$ cat src/rtl/cpu_boot_ctrl.sv
// Boot/load/run sequencer for the 8-bit multi-cycle core: streams an image into program memory,
// then gates the core's reset and clock enable. Define BOOT_BREAKPOINT_EN for the PC breakpoint.
module cpu_boot_ctrl #(
  parameter int unsigned ADDR_W = 8,
  parameter int unsigned CNT_W  = 16
) (
  input  logic              clk,
  input  logic              rst,
  input  logic              start_load,
  input  logic              load_valid,
  input  logic [7:0]        load_data,
  input  logic              load_last,
  output logic              load_ready,
  output logic              pgm_we,
  output logic [ADDR_W-1:0] pgm_waddr,
  output logic [7:0]        pgm_wdata,
  input  logic              run_req,
  input  logic              halt_req,
  input  logic              step_req,
  input  logic [ADDR_W-1:0] bp_addr,
  input  logic              bp_valid,
  input  logic [ADDR_W-1:0] cpu_pc,
  output logic              cpu_rst,
  output logic              cpu_clk_en,
  output logic [2:0]        state,
  output logic [ADDR_W:0]   load_count,
  output logic              load_err,
  output logic              bp_hit,
  output logic [CNT_W-1:0]  run_cycles
);

  typedef enum logic [2:0] {
    StIdle = 3'd0,
    StLoad = 3'd1,
    StRun  = 3'd2,
    StHalt = 3'd3,
    StStep = 3'd4
  } state_e;

  localparam logic [ADDR_W:0] LastPtr = {1'b0, {ADDR_W{1'b1}}};

  state_e              state_q;
  logic                cpu_rst_q;
  logic                en_q;
  logic                load_ready_q;
  logic                pgm_we_q;
  logic [ADDR_W-1:0]   pgm_waddr_q;
  logic [7:0]          pgm_wdata_q;
  logic [ADDR_W:0]     load_count_q;
  logic                load_err_q;
  logic [CNT_W-1:0]    run_cycles_q;
  logic                accept;
  logic                bp_stop;

  assign accept = load_valid & load_ready_q;

`ifdef BOOT_BREAKPOINT_EN
  logic armed_q;
  logic bp_hit_q;

  assign bp_stop = (state_q == StRun) & bp_valid & armed_q & (cpu_pc == bp_addr);
  assign bp_hit  = bp_hit_q;

  // Held low outside RUN/STEP so every entry starts disarmed; arms once the PC leaves bp_addr.
  always_ff @(posedge clk) begin
    if (rst) begin
      armed_q <= 1'b0;
    end else if (state_q != StRun && state_q != StStep) begin
      armed_q <= 1'b0;
    end else if (cpu_pc != bp_addr) begin
      armed_q <= 1'b1;
    end
  end
`else
  logic unused_bp;

  assign bp_stop   = 1'b0;
  assign bp_hit    = 1'b0;
  assign unused_bp = ^{bp_addr, bp_valid, cpu_pc};
`endif

  always_ff @(posedge clk) begin
    if (rst) begin
      state_q      <= StIdle;
      cpu_rst_q    <= 1'b0;
      en_q         <= 1'b0;
      load_ready_q <= 1'b0;
      pgm_we_q     <= 1'b0;
      pgm_waddr_q  <= '0;
      pgm_wdata_q  <= '0;
      load_count_q <= '0;
      load_err_q   <= 1'b0;
      run_cycles_q <= '0;
`ifdef BOOT_BREAKPOINT_EN
      bp_hit_q     <= 1'b0;
`endif
    end else begin
      pgm_we_q <= 1'b0;
      if (cpu_clk_en && run_cycles_q != '1) begin
        run_cycles_q <= run_cycles_q + 1'b1;
      end

      if (start_load) begin
        // Load wins over everything and may abort an accept arriving in the same cycle.
        state_q      <= StLoad;
        cpu_rst_q    <= 1'b0;
        en_q         <= 1'b0;
        load_ready_q <= 1'b1;
        load_count_q <= '0;
        load_err_q   <= 1'b0;
        run_cycles_q <= '0;
`ifdef BOOT_BREAKPOINT_EN
        bp_hit_q     <= 1'b0;
`endif
      end else begin
        unique case (state_q)
          StIdle: begin
            if (run_req) begin
              state_q   <= StRun;
              cpu_rst_q <= 1'b1;
              en_q      <= 1'b1;
`ifdef BOOT_BREAKPOINT_EN
              bp_hit_q  <= 1'b0;
`endif
            end
          end
          StLoad: begin
            if (accept) begin
              pgm_we_q     <= 1'b1;
              pgm_waddr_q  <= load_count_q[ADDR_W-1:0];
              pgm_wdata_q  <= load_data;
              load_count_q <= load_count_q + 1'b1;
              if (load_last || load_count_q == LastPtr) begin
                state_q      <= StIdle;
                load_ready_q <= 1'b0;
                load_err_q   <= ~load_last;
              end
            end
          end
          StRun: begin
            if (halt_req || bp_stop) begin
              state_q  <= StHalt;
              en_q     <= 1'b0;
`ifdef BOOT_BREAKPOINT_EN
              bp_hit_q <= bp_stop;
`endif
            end
          end
          StHalt: begin
            if (!halt_req) begin
              if (run_req) begin
                state_q  <= StRun;
                en_q     <= 1'b1;
`ifdef BOOT_BREAKPOINT_EN
                bp_hit_q <= 1'b0;
`endif
              end else if (step_req) begin
                state_q  <= StStep;
                en_q     <= 1'b1;
`ifdef BOOT_BREAKPOINT_EN
                bp_hit_q <= 1'b0;
`endif
              end
            end
          end
          StStep: begin
            state_q <= StHalt;
            en_q    <= 1'b0;
          end
          default: begin
            state_q      <= StIdle;
            cpu_rst_q    <= 1'b0;
            en_q         <= 1'b0;
            load_ready_q <= 1'b0;
          end
        endcase
      end
    end
  end

  assign cpu_clk_en = en_q & ~bp_stop;
  assign cpu_rst    = cpu_rst_q;
  assign load_ready = load_ready_q;
  assign pgm_we     = pgm_we_q;
  assign pgm_waddr  = pgm_waddr_q;
  assign pgm_wdata  = pgm_wdata_q;
  assign state      = state_q;
  assign load_count = load_count_q;
  assign load_err   = load_err_q;
  assign run_cycles = run_cycles_q;

endmodule

$ cat config.mk
export PLATFORM = asap7
export DESIGN_NAME = cpu_boot_ctrl
export DESIGN_NICKNAME = d
export VERILOG_FILES = /design/src/rtl/cpu_boot_ctrl.sv
export SDC_FILE = /design/constraint.sdc
export NUM_CORES = 1
export LEC_CHECK = 0
export BUFFER_PORTS_ARGS = -buffer_cell BUFx2_ASAP7_75t_R
export CAP_MARGIN = 20
export CORE_UTILIZATION = 52
export CORNER = BC
export DETAILED_ROUTE_END_ITERATION = 7
export GPL_TIMING_DRIVEN = 1
export PLACE_DENSITY = 0.81
export REMOVE_ABC_BUFFERS = 1
export SETUP_SLACK_MARGIN = 2.0
export SLEW_MARGIN = 5
export SYNTH_ARGS = -nofsm -noshare
export SYNTH_HDL_FRONTEND = slang
export SYNTH_SLANG_ARGS = --single-unit
$ cat constraint.sdc
# times in ps, capacitances in fF
create_clock -name clk -period 240 [get_ports clk]
set_clock_uncertainty 20 [all_clocks]
set_input_delay 72 -clock clk [delete_from_list [all_inputs] [get_ports clk]]
set_output_delay 72 -clock clk [all_outputs]
set_load 5 [all_outputs]
Yosys cells after proc, flatten, opt, wreduce, memory -nomap -nowiden:

Index checks and enable logic that the tools add are counted.

* add/subtract/negate cells: 2
* eq/ne operators: 19
* muxes and demuxes: 21
* reduce and logical (&&, ||, !) cells: 15
* bitwise operators: 5

Operators with widths (number)
* 3-bit two-way mux: 7
* 3-bit != test (second input constant): 6
* 16-bit by 1-bit adder with 16-bit output (second input constant): 1
* 16-bit != test (second input constant): 1
* 3-bit one-hot mux with 5 select lines: 1
* 6-bit AND reduction: 2
* 1-bit two-way mux: 10
* 2-bit != test (second input constant): 5
* 9-bit by 1-bit adder with 9-bit output (second input constant): 1
* 9-bit by 8-bit equality test with 1-bit output (second input constant): 1
* 3-bit AND reduction: 3
* 4-bit OR reduction: 2
* 3-bit by 2-bit equality test with 1-bit output (second input constant): 2
* 5-bit AND reduction: 1
* 4-bit != test (second input constant): 1
* 1-bit inverter: 4
* 1-bit one-hot mux with 2 select lines: 2
* 1-bit one-hot mux with 4 select lines: 1
* 2-bit AND reduction: 2
* 3-bit by 1-bit equality test with 1-bit output (second input constant): 1
* 3-bit equality test (second input constant): 1
* 3-bit zero test: 1
* 3-bit OR reduction: 1
* 2-bit by 1-bit != test with 1-bit output (second input constant): 1
* 4 further kinds: 4

* bits of input ports: 33
* output and inout port bits: 50
* word-level logic and storage cells: 73
* register bits after elaboration: 49

Depth between registers and ports, before layout:

Gate-level depths: netlist of the first run.

* depth in word-level cells: 6
* depth in mapped cells: 8
* depth with buffers taken out: 5

Worst setup path after synthesis of the first run:

Ideal clock, no wire load.

* kind: in2reg
* start point: input load_valid
* end point: register load_count_q[3] (netlist: load_count[3])
* stages on the path: 7
* data required time: 204.8 ps
* buffers on the path: 2
* path slack: 4.8 ps
* library setup time: 15.2 ps
* data arrival time: 200.0 ps
* cell sequence: INVx1 OR5x1 BUFx6f BUFx12f OR4x1 NAND2x1 AND3x2

* word-level cells in the longest chain between the ends: 2

Ends and longest elaborated chain
* start: declaration: line 10 `input logic load_valid,`
* 1-bit bitwise AND: line 55 `assign accept = load_valid & load_ready_q;`
* 2-bit AND reduction (no source line)
* end signal: assignment: line 132 `load_count_q <= load_count_q + 1'b1;`
* end: declaration: line 49 `logic [ADDR_W:0] load_count_q;`

No other way between the ends.
A chain may end at the register's enable or synchronous reset.

Worst setup path in the final report of the first run:

* start point: register state_q[0] (netlist: state[0])
* end point: output state[0]

RTL lines
* start: declaration: line 42 `state_e state_q;`
* start signal: assignment: line 84 `state_q <= StIdle;`
* start signal: assignment: line 105 `state_q <= StLoad;`
* start signal: assignment: line 119 `state_q <= StRun;`
* end: declaration: line 25 `output logic [2:0] state,`

No word-level cell between the ends.

==> results of run 1 <==
[cells in the final DEF (no fill, tap or decap), types with 2 or more instances in the layout]
cell / synthesis / layout
OR2x2: 6 / 6
AOI21x1: 2 / 2
XNOR2x1: 2 / 2
BUFx2: 10 / 70
INVx1: 51 / 51
INVx2: 2 / 2
OA21x2: 4 / 4
BUFx12: 0 / 2
BUFx6f: 2 / 3
AND3x1: 16 / 16
NAND2x1: 13 / 13
DFFHQNx1: 49 / 49
OR5x1: 2 / 2
OAI21x1: 6 / 6
OR4x1: 12 / 12
BUFx3: 1 / 14
OR3x1: 33 / 33
XNOR2x2: 5 / 5
NOR2x1: 5 / 5
AO21x1: 9 / 9
AND2x2: 11 / 11
OA211x2: 24 / 24
NOR3x1: 2 / 2
[layout make-up]
| cell class | count | share of cell area, % |
|---|---|---|
| clock buffer | 8 | 2.17 |
| inverter | 54 | 5.91 |
| multi-input combinational | 157 | 38.3 |
| sequential | 49 | 34.3 |
| tap | 58 | 4.06 |
| tie | 1 | 0.105 |
| timing repair buffer | 81 | 15.2 |
[registers in the layout, summed over array words and instances (netlist names)]
name,flops
pgm_we,1
run_cycles,16
load_count,9
cpu_rst,1
pgm_waddr,8
load_ready,1
pgm_wdata,8
load_err,1
en_q,1
state,3
[worst max-delay path, cell delays in order (launching register included)]
cell and delay, ps:
DFFHQNx1 42, BUFx3 20, INVx2 13, BUFx2 22
[logic make-up after synthesis]
group	synth area share [%]
AO/OA/AOI/OAI	16.0
XOR/XNOR	3.38
buffers and inverters	11.2
flip-flops	41.9
other	0.128
AND/OR/NAND/NOR	27.4
[layer usage]
metal  GRT usage [%]  up-vias  share of wire, %
M7                 0        -                 0
M6                 0        0                 0
M5              2.11        0               3.5
M4              3.00       29                11
M3              14.7      130                47
M2              16.1     1307                38
M1                 -     1059                 -
[metrics by stage]
stage                     setup WS (ps)  utilization [%]  power, W
final                              8.40             66.1  0.000563
after global routing               3.69             66.1  0.000576
after CTS                          9.66             66.1  0.000566
after detailed placement          -6.48             64.7  0.000388
after global placement            -5.95             64.7  0.000388
after floorplan                   -47.5                -  0.000366
[final timing paths]
path / from / to
max: state[0]$_SDFFE_PP0P_ / state[0]
min: rst / run_cycles[15]$_SDFFE_PP0P_
max reg2reg: run_cycles[3]$_SDFFE_PP0P_ / run_cycles[14]$_SDFFE_PP0P_
min reg2reg: run_cycles[5]$_SDFFE_PP0P_ / run_cycles[5]$_SDFFE_PP0P_
[where the power goes]
part	leakage [nW]	internal [W]	switching [W]
clock network	0.718	0.0000904	0.0000960
registers	8.06	0.000312	0.00000219
logic	18.9	0.0000271	0.0000348
total	27.7	0.000430	0.000133
==> results.yml, run 1 <==
outcome:
  outcome: "complete, no violations"
grt:
  grt_pass1_wl_um: 990
  grt_pass1_vias: 2421
  grt_max_degree: 20
  grt_overflow: 0
  grt_usage_pct: 7.36
place:
  place_congestion: 0.535
  postPlaceCellArea_um2: 40.8
  numPortBuffers: 64
  place_hpwl_um: 470
  place_inst: 400
logic_synthesis:
  avgSynthCellArea_um2: 0.124
  synth-seq-cells: 49
  yosysSeqAreaShare_pct: 41.9
  synth_common_cells: "INVx1, DFFHQNx1, OR3x1, OA211x2, AND3x1"
  synth_top_area_share_pct: 41.9
  yosysUniqueCellTypes: 30
  synthArstFlopShare_pct: 0
  synth_top_area_cell: "DFFHQNx1"
  synth.most_common_cell: "INVx1"
  syn_inst: 275
  synth_ff_type: "DFFHQNx1"
  netlist_area_um2: 34.1
  yosysWarnings: 1
  netlist_top_cells_area: "DFFHQNx1, OR3x1, OA211x2, INVx1, AND3x1"
layout:
  antenna_cells: 0
  seq_area_um2: 14.3
  fillers: 362
  nNetsFinal: 382
  synthToLayoutAreaGrowth_pct: 22.1
  fin_cells: 408
  drive_above_1_share_pct: 41.1
  multi_input_area_um2: 16.0
  fin_area_um2: 41.7
critical_path:
  r2r_cells: 5
  crit_type: "reg -> out"
  crit_arrival_ps: 140
  reg2reg_slack_ps: 17
  start_kind: "register"
  crit_fanout: 8
  required_ps: 148
  cp-end-kind: "primary output"
routing:
  wl_m3_um: 282
  drt_iter0_drc: 53
  vias: 2525
  drt-m2-wl_um: 232
  wl_m4_um: 67
  avgViaCountPerCell: 6.19
  firstDrtPassIters: 4
  drt-total-wl_um: 603
  ant_nets: 0
  drc_errors: 0
  routedWlPerCell_um: 1.48
cts:
  clock-sinks: 49
  cts.repair.resized: 0
  clk_latency_ps: 41
  tritoncts: "built"
  cts.clk_slew.worst_paths_ps: 30
  cts_buffer_depth: 2
  cts_made_buffers: 5
  cts_max_level: 2
  ctsRootBufferMaster: "BUFx2"
  ctsHoldBuffers: 0
  post-cts-setup-buffer-count: 0
floorplan:
  die_h_um: 10.1
  rows: 29
  ioPinCount: 83
  core_um2: 63.0
  design.die.area_um2: 102
  die_x_um: 10.1
  initial_core_util_pct: 54.2
timing:
  max_freq_ghz: 4.32
  final-setup-viol-count: 0
  post-route-min-period_ps: 232
  period_share_pct: 96.5
  hold_violations: 0
  maxSlewHeadroom_pct: 76.3
  rsz0062_at_grt: "false"
  worst_hold_slack_ps: 21.3
  tightest_slew_ps: 75.8
  fin_setup_tns_ps: 0
  final_max_slew_viol_count: 0
power:
  leakage_nw: 27.7
  power.density_nw_per_um2: 13500
  ir_drop_uv: 3570
min_path:
  holdPathStages: 2
  hp-class: "in -> reg"
flow_run:
  cap_violations: 0
Note: power is estimated with default switching activity, not from simulation.
==> run 2: changes to the inputs <==
--- a/config.mk
+++ b/config.mk
@@ -5,13 +5,17 @@
 export SDC_FILE = /design/constraint.sdc
 export NUM_CORES = 1
 export LEC_CHECK = 0
+export ABC_AREA = 1
 export BUFFER_PORTS_ARGS = -buffer_cell BUFx2_ASAP7_75t_R
 export CAP_MARGIN = 20
-export CORE_UTILIZATION = 52
+export CELL_PAD_IN_SITES_DETAIL_PLACEMENT = 1
+export CELL_PAD_IN_SITES_GLOBAL_PLACEMENT = 2
+export CORE_UTILIZATION = 33
 export CORNER = BC
+export CTS_CLUSTER_SIZE = 25
 export DETAILED_ROUTE_END_ITERATION = 7
 export GPL_TIMING_DRIVEN = 1
-export PLACE_DENSITY = 0.81
+export PLACE_DENSITY_LB_ADDON = 0.1
 export REMOVE_ABC_BUFFERS = 1
 export SETUP_SLACK_MARGIN = 2.0
 export SLEW_MARGIN = 5
==> run 2 against run 1 <==
Net effect: design area rose by 14%; utilization down 24 points; clock-buffer cell count is 1 lower; area after synthesis grew 14%; synthesized cell count rose by 16%; combinational power is 34% higher.
==> results.yml, run 2 <==
logic_synthesis:
  syn_inst: 320
  synth_ff_type: "DFFHQNx1"
  avgSynthCellArea_um2: 0.122
  synth_common_cells: "INVx1, DFFHQNx1, NOR2x1, OA21x2, NAND2x1"
  synth.most_common_cell: "INVx1"
  yosysUniqueCellTypes: 29
  synthArstFlopShare_pct: 0
  synth_top_area_share_pct: 36.6
  synth-seq-cells: 49
  yosysWarnings: 1
  netlist_area_um2: 39.0
  netlist_top_cells_area: "DFFHQNx1, OA21x2, NOR2x1, INVx1, AOI21x1"
  synth_top_area_cell: "DFFHQNx1"
  yosysSeqAreaShare_pct: 36.6
place:
  dpl_worst_slack_ps: 9.58
  place_hpwl_um: 597
  place_inst: 462
  postPlaceCellArea_um2: 46.0
  numPortBuffers: 64
  place_congestion: 0.506
timing:
  hold_violations: 0
  finalWorstSetupSlack_ps: 8.58
  rsz0062_at_grt: "false"
  max_freq_ghz: 4.32
  period_share_pct: 96.4
  post-route-min-period_ps: 231
  final-setup-viol-count: 0
  final_max_slew_viol_count: 0
  tightest_slew_ps: 90.2
  maxSlewHeadroom_pct: 71.8
critical_path:
  crit_type: "reg -> out"
  crit_fanout: 9
  start_kind: "register"
  crit_arrival_ps: 139
  cp-end-kind: "primary output"
  required_ps: 148
layout:
  nNetsFinal: 425
  drive_above_1_share_pct: 40.7
  fin_area_um2: 47.5
  final_common_cell: "BUFx2"
  fillers: 796
  largest_reg_flops: 16
  synthToLayoutAreaGrowth_pct: 21.7
  antenna_cells: 0
  most-common-layout-cells: "BUFx2, INVx1, DFFHQNx1"
  fin_cells: 471
floorplan:
  die_h_um: 12.9
  initial_core_util_pct: 34.3
  rows: 39
  design.die.area_um2: 166
  die_x_um: 12.9
  ioPinCount: 83
  core_um2: 114
cts:
  cts_buffer_depth: 2
  ctsHoldBuffers: 0
  ctsRootBufferMaster: "BUFx4"
  cts.clk_slew.worst_paths_ps: 24
  tritoncts: "built"
  clk_latency_ps: 45
  cts_max_level: 2
  clock-sinks: 49
  cts_made_buffers: 5
grt:
  grt_pass1_wl_um: 1230
  grt_usage_pct: 5.76
  grt_pass1_vias: 2687
  grt_max_degree: 20
  grt_overflow: 0
routing:
  drt-total-wl_um: 756
  vias: 2648
  ant_nets: 0
  drc_errors: 0
  wl_m3_um: 337
  avgViaCountPerCell: 5.62
  drt-m2-wl_um: 334
  firstDrtPassIters: 3
  routedWlPerCell_um: 1.61
  wl_m4_um: 57
  drt_iter0_drc: 30
min_path:
  hp-class: "in -> reg"
flow_run:
  cap_violations: 0
power:
  ir_drop_uv: 5440
  leakage_nw: 29.9
  p_total_w: 0.000632
  power.density_nw_per_um2: 13300
outcome:
  outcome: "complete, no violations"
[run 2: per-layer routing]
metal / share of wire, % / global-route usage [%]
M2: 44 / 13.2
M3: 45 / 10.7
M4: 7.5 / 2.49
M5: 3.4 / 1.92
M6: 0 / 0
M7: 0 / 0
[run 2: layout make-up]
| type | instances | area [um2] | share of cell area (%) |
|---|---|---|---|
| clock buffer | 7 | 1.06 | 2.24 |
| clock inverter | 1 | 0.321 | 0.675 |
| inverter | 71 | 3.31 | 6.97 |
| multi-input combinational | 190 | 20.6 | 43.4 |
| sequential | 49 | 14.3 | 30.2 |
| tap | 78 | 2.27 | 4.79 |
| tie | 1 | 0.0437 | 0.0921 |
| timing repair buffer | 74 | 5.54 | 11.7 |
[run 2: path summary, 6_finish.rpt]
path                            cells past startpoint                     endpoint                         from  slack, ps
worst min-delay path                                2      load_ready$_SDFFE_PP0P_                          rst         13
worst min register to register                      1  run_cycles[14]$_SDFFE_PP0P_  run_cycles[14]$_SDFFE_PP0P_         17
worst max register to register                      8   run_cycles[0]$_SDFFE_PP0P_   run_cycles[1]$_SDFFE_PP0P_         23
worst max-delay path                                2                   cpu_clk_en            en_q$_SDFFE_PP0P_          9
[run 2: per-stage QoR]
stage	TNS, ps	utilization [%]	hold slack, ps
after detailed placement	0	40.4	16.9
final	0	41.8	13.3
after global routing	0	41.8	11.6
after global placement	0	40.4	16.4
after CTS	0	41.7	13.2
after floorplan	-98.6	-	15.2
[run 2: critical path, stage by stage, from the launching register on]
cell      delay (ps)
DFFHQNx2          49
INVx3             19
BUFx2             25
[run 2: where the power goes]
part	internal (W)	total [W]	switching (W)
registers	0.000312	0.000316	0.00000352
clock network	0.000120	0.000233	0.000113
logic	0.0000328	0.0000832	0.0000504
total	0.000465	0.000632	0.000167
[run 2: cells by family after synthesis]
group                     count (synthesis)  synth area share, %
other                                     1                0.112
xor gates and xnor gates                  4                 1.64
AOI/OAI and AO/OA                        82                 22.7
buffers and inverters                    80                 10.5
and+or+nand+nor                         104                 28.5
DFF                                      49                 36.6
[run 2: what timing repair did]
action                     CTS  global route
gates resized for setup      1             1
setup endpoints to repair    1             1
gates cloned                 0             0
setup buffers                1             0
==> run 3: changes to the inputs <==
--- a/config.mk
+++ b/config.mk
@@ -10,6 +10,7 @@
 export CAP_MARGIN = 20
 export CELL_PAD_IN_SITES_DETAIL_PLACEMENT = 1
 export CELL_PAD_IN_SITES_GLOBAL_PLACEMENT = 2
+export CORE_MARGIN = 0.75
 export CORE_UTILIZATION = 33
 export CORNER = BC
 export CTS_CLUSTER_SIZE = 25
==> constraint.sdc (replaced) <==
# times in ps, capacitances in fF
create_clock -name clk -period 230 [get_ports clk]
set_clock_uncertainty 20 [all_clocks]
set_input_delay 69 -clock clk [delete_from_list [all_inputs] [get_ports clk]]
set_output_delay 69 -clock clk [all_outputs]
set_load 5 [all_outputs]
==> run 3 against run 2 <==
Net effect: hold slack worse by 3.8 ps; first-iteration DRC count down 37%; sequential share of layout area down 0.63 points; die area is 7.6% lower; largest power group unchanged; sequential power up 4%; clock-buffer cell count unchanged; combinational power up 12%; via count increased by 3.0%; register-to-register slack got worse by 9 ps; clock power up 5%; critical endpoint is now run_cycles[4]; final cell count is 2.8% higher.
==> results.yml, run 3 (synthesized netlist as in run 2, its figures left out) <==
outcome:
  outcome: "complete, no violations"
grt:
  grt_max_degree: 20
  grt_pass1_vias: 2799
  grt_pass1_wl_um: 1270
  grt_usage_pct: 6.56
  grt_overflow: 0
power:
  combPwrFrac_pct: 14.0
  p_seq_share_pct: 49.4
  power.density_nw_per_um2: 13700
  p_total_w: 0.000667
  p_sw_share_pct: 26.6
  leakage_nw: 31.2
  p_sw_w: 0.000177
  p_int_w: 0.000490
  p_clk_share_pct: 36.6
  ir_drop_uv: 5510
timing:
  tightest_slew_ps: 78.5
  worst_hold_slack_ps: 9.52
  final-setup-viol-count: 0
  final_max_slew_viol_count: 0
  rsz0062_at_grt: "false"
  post-route-min-period_ps: 220
  maxSlewHeadroom_pct: 75.5
  hold_violations: 0
  max_freq_ghz: 4.54
  period_share_pct: 95.8
routing:
  avgViaCountPerCell: 5.64
  wl_m4_um: 53
  routedWlPerCell_um: 1.57
  ant_nets: 0
  drt-m2-wl_um: 339
  drc_errors: 0
  firstDrtPassIters: 2
  drt_iter0_drc: 19
  vias: 2728
  drt-total-wl_um: 760
  wl_m3_um: 337
flow_run:
  cap_violations: 0
layout:
  synthToLayoutAreaGrowth_pct: 24.5
  final_common_cell: "BUFx2"
  fillers: 791
  nNetsFinal: 436
  most-common-layout-cells: "BUFx2, INVx1, DFFHQNx1"
  drive_above_1_share_pct: 43.1
  antenna_cells: 0
  largest_reg_flops: 16
cts:
  cts_buffer_depth: 2
  tritoncts: "built"
  clock-sinks: 49
  cts.clk_slew.worst_paths_ps: 23
  cts_max_level: 2
  cts_made_buffers: 5
  ctsRootBufferMaster: "BUFx4"
  clk_latency_ps: 46
place:
  place_congestion: 0.531
  place_hpwl_um: 573
  numPortBuffers: 64
critical_path:
  worstPathCellList: "INVx2, BUFx2"
  crit_buf_inv: 2
  crit_type: "reg -> out"
  cp-end-kind: "primary output"
  critPathMaxStageDelay_ps: 53
  crit_arrival_ps: 131
  crit_fanout: 3
  start_kind: "register"
  crit_path_top_delay_cell: "DFFHQNx1"
  crit_family: "flip-flops"
  required_ps: 141
floorplan:
  rows: 40
  design.die.area_um2: 153
  core_um2: 117
  ioPinCount: 83
  die_h_um: 12.4
  die_x_um: 12.4
  initial_core_util_pct: 33.3
min_path:
  hp-class: "in -> reg"
run 3: worst register-to-register path, stage by stage (launching register included):
cell      delay, ps
DFFHQNx1         53
NOR2x2           20
NAND2x2          21
NOR3x2           19
NAND3x2          15
BUFx3            21
OAI21x1          13
AND2x2           20
NOR2x1            7
run 3: worst paths after layout:
kind / start / depth (start not counted) / endpoint / slack [ps]
worst max-delay path: run_cycles[4]$_SDFFE_PP0P_ / 2 / run_cycles[4] / 10
worst min-delay path: rst / 2 / load_ready$_SDFFE_PP0P_ / 10
worst max register to register: run_cycles[1]$_SDFFE_PP0P_ / 8 / run_cycles[9]$_SDFFE_PP0P_ / 13
worst min register to register: run_cycles[14]$_SDFFE_PP0P_ / 1 / run_cycles[14]$_SDFFE_PP0P_ / 16
run 3: layout make-up:
class,instances,area [um2],area share [%]
multi-input cells,190,20.6,42.4
flip-flops and latches,49,14.3,29.5
repair buffers,85,6.52,13.4
inverters,71,3.35,6.90
well taps,80,2.33,4.80
clock buffers,7,1.06,2.19
clock inverters,1,0.321,0.660
tie cells,1,0.0437,0.0900
run 3: per-layer routing:
layer,part of all wire (%),GRT usage (%)
M7,0,0
M2,45,15.2
M4,7.0,3.03
M6,0,0
M3,44,11.8
M5,3.7,2.43
run 3: stage by stage:
| step | setup slack, ps | setup TNS, ps | utilization [%] | std cells | cell area [um2] |
|---|---|---|---|---|---|
| 3_3_place_gp | 3.19 | 0 | 39.3 | 464 | 46.0 |
| 2_1_floorplan | -22.8 | -158 | - | 311 | 38.3 |
| 3_5_place_dp | 2.92 | 0 | 39.3 | 464 | 46.0 |
| 4_1_cts | 4.18 | 0 | 40.8 | 476 | 47.9 |
| 5_1_grt | 2.62 | 0 | 41.5 | 484 | 48.6 |
| 6_report | 9.58 | 0 | 41.5 | 484 | 48.6 |
run 3: power by group through the flow:
stage | Combinational, W | Sequential [W] | Clock (W)
2_1_floorplan | 0.0000642 | 0.000344 | 0
3_3_place_gp | 0.0000850 | 0.000344 | 0
3_5_place_dp | 0.0000853 | 0.000344 | 0
4_1_cts | 0.0000902 | 0.000329 | 0.000252
5_1_grt | 0.0000982 | 0.000330 | 0.000262
6_report | 0.0000933 | 0.000329 | 0.000244
run 3: what timing repair did:
item                       CTS  global route
setup buffers                4             8
hold buffers                 0             0
setup endpoints to repair    4             5
gates resized for setup      5             3
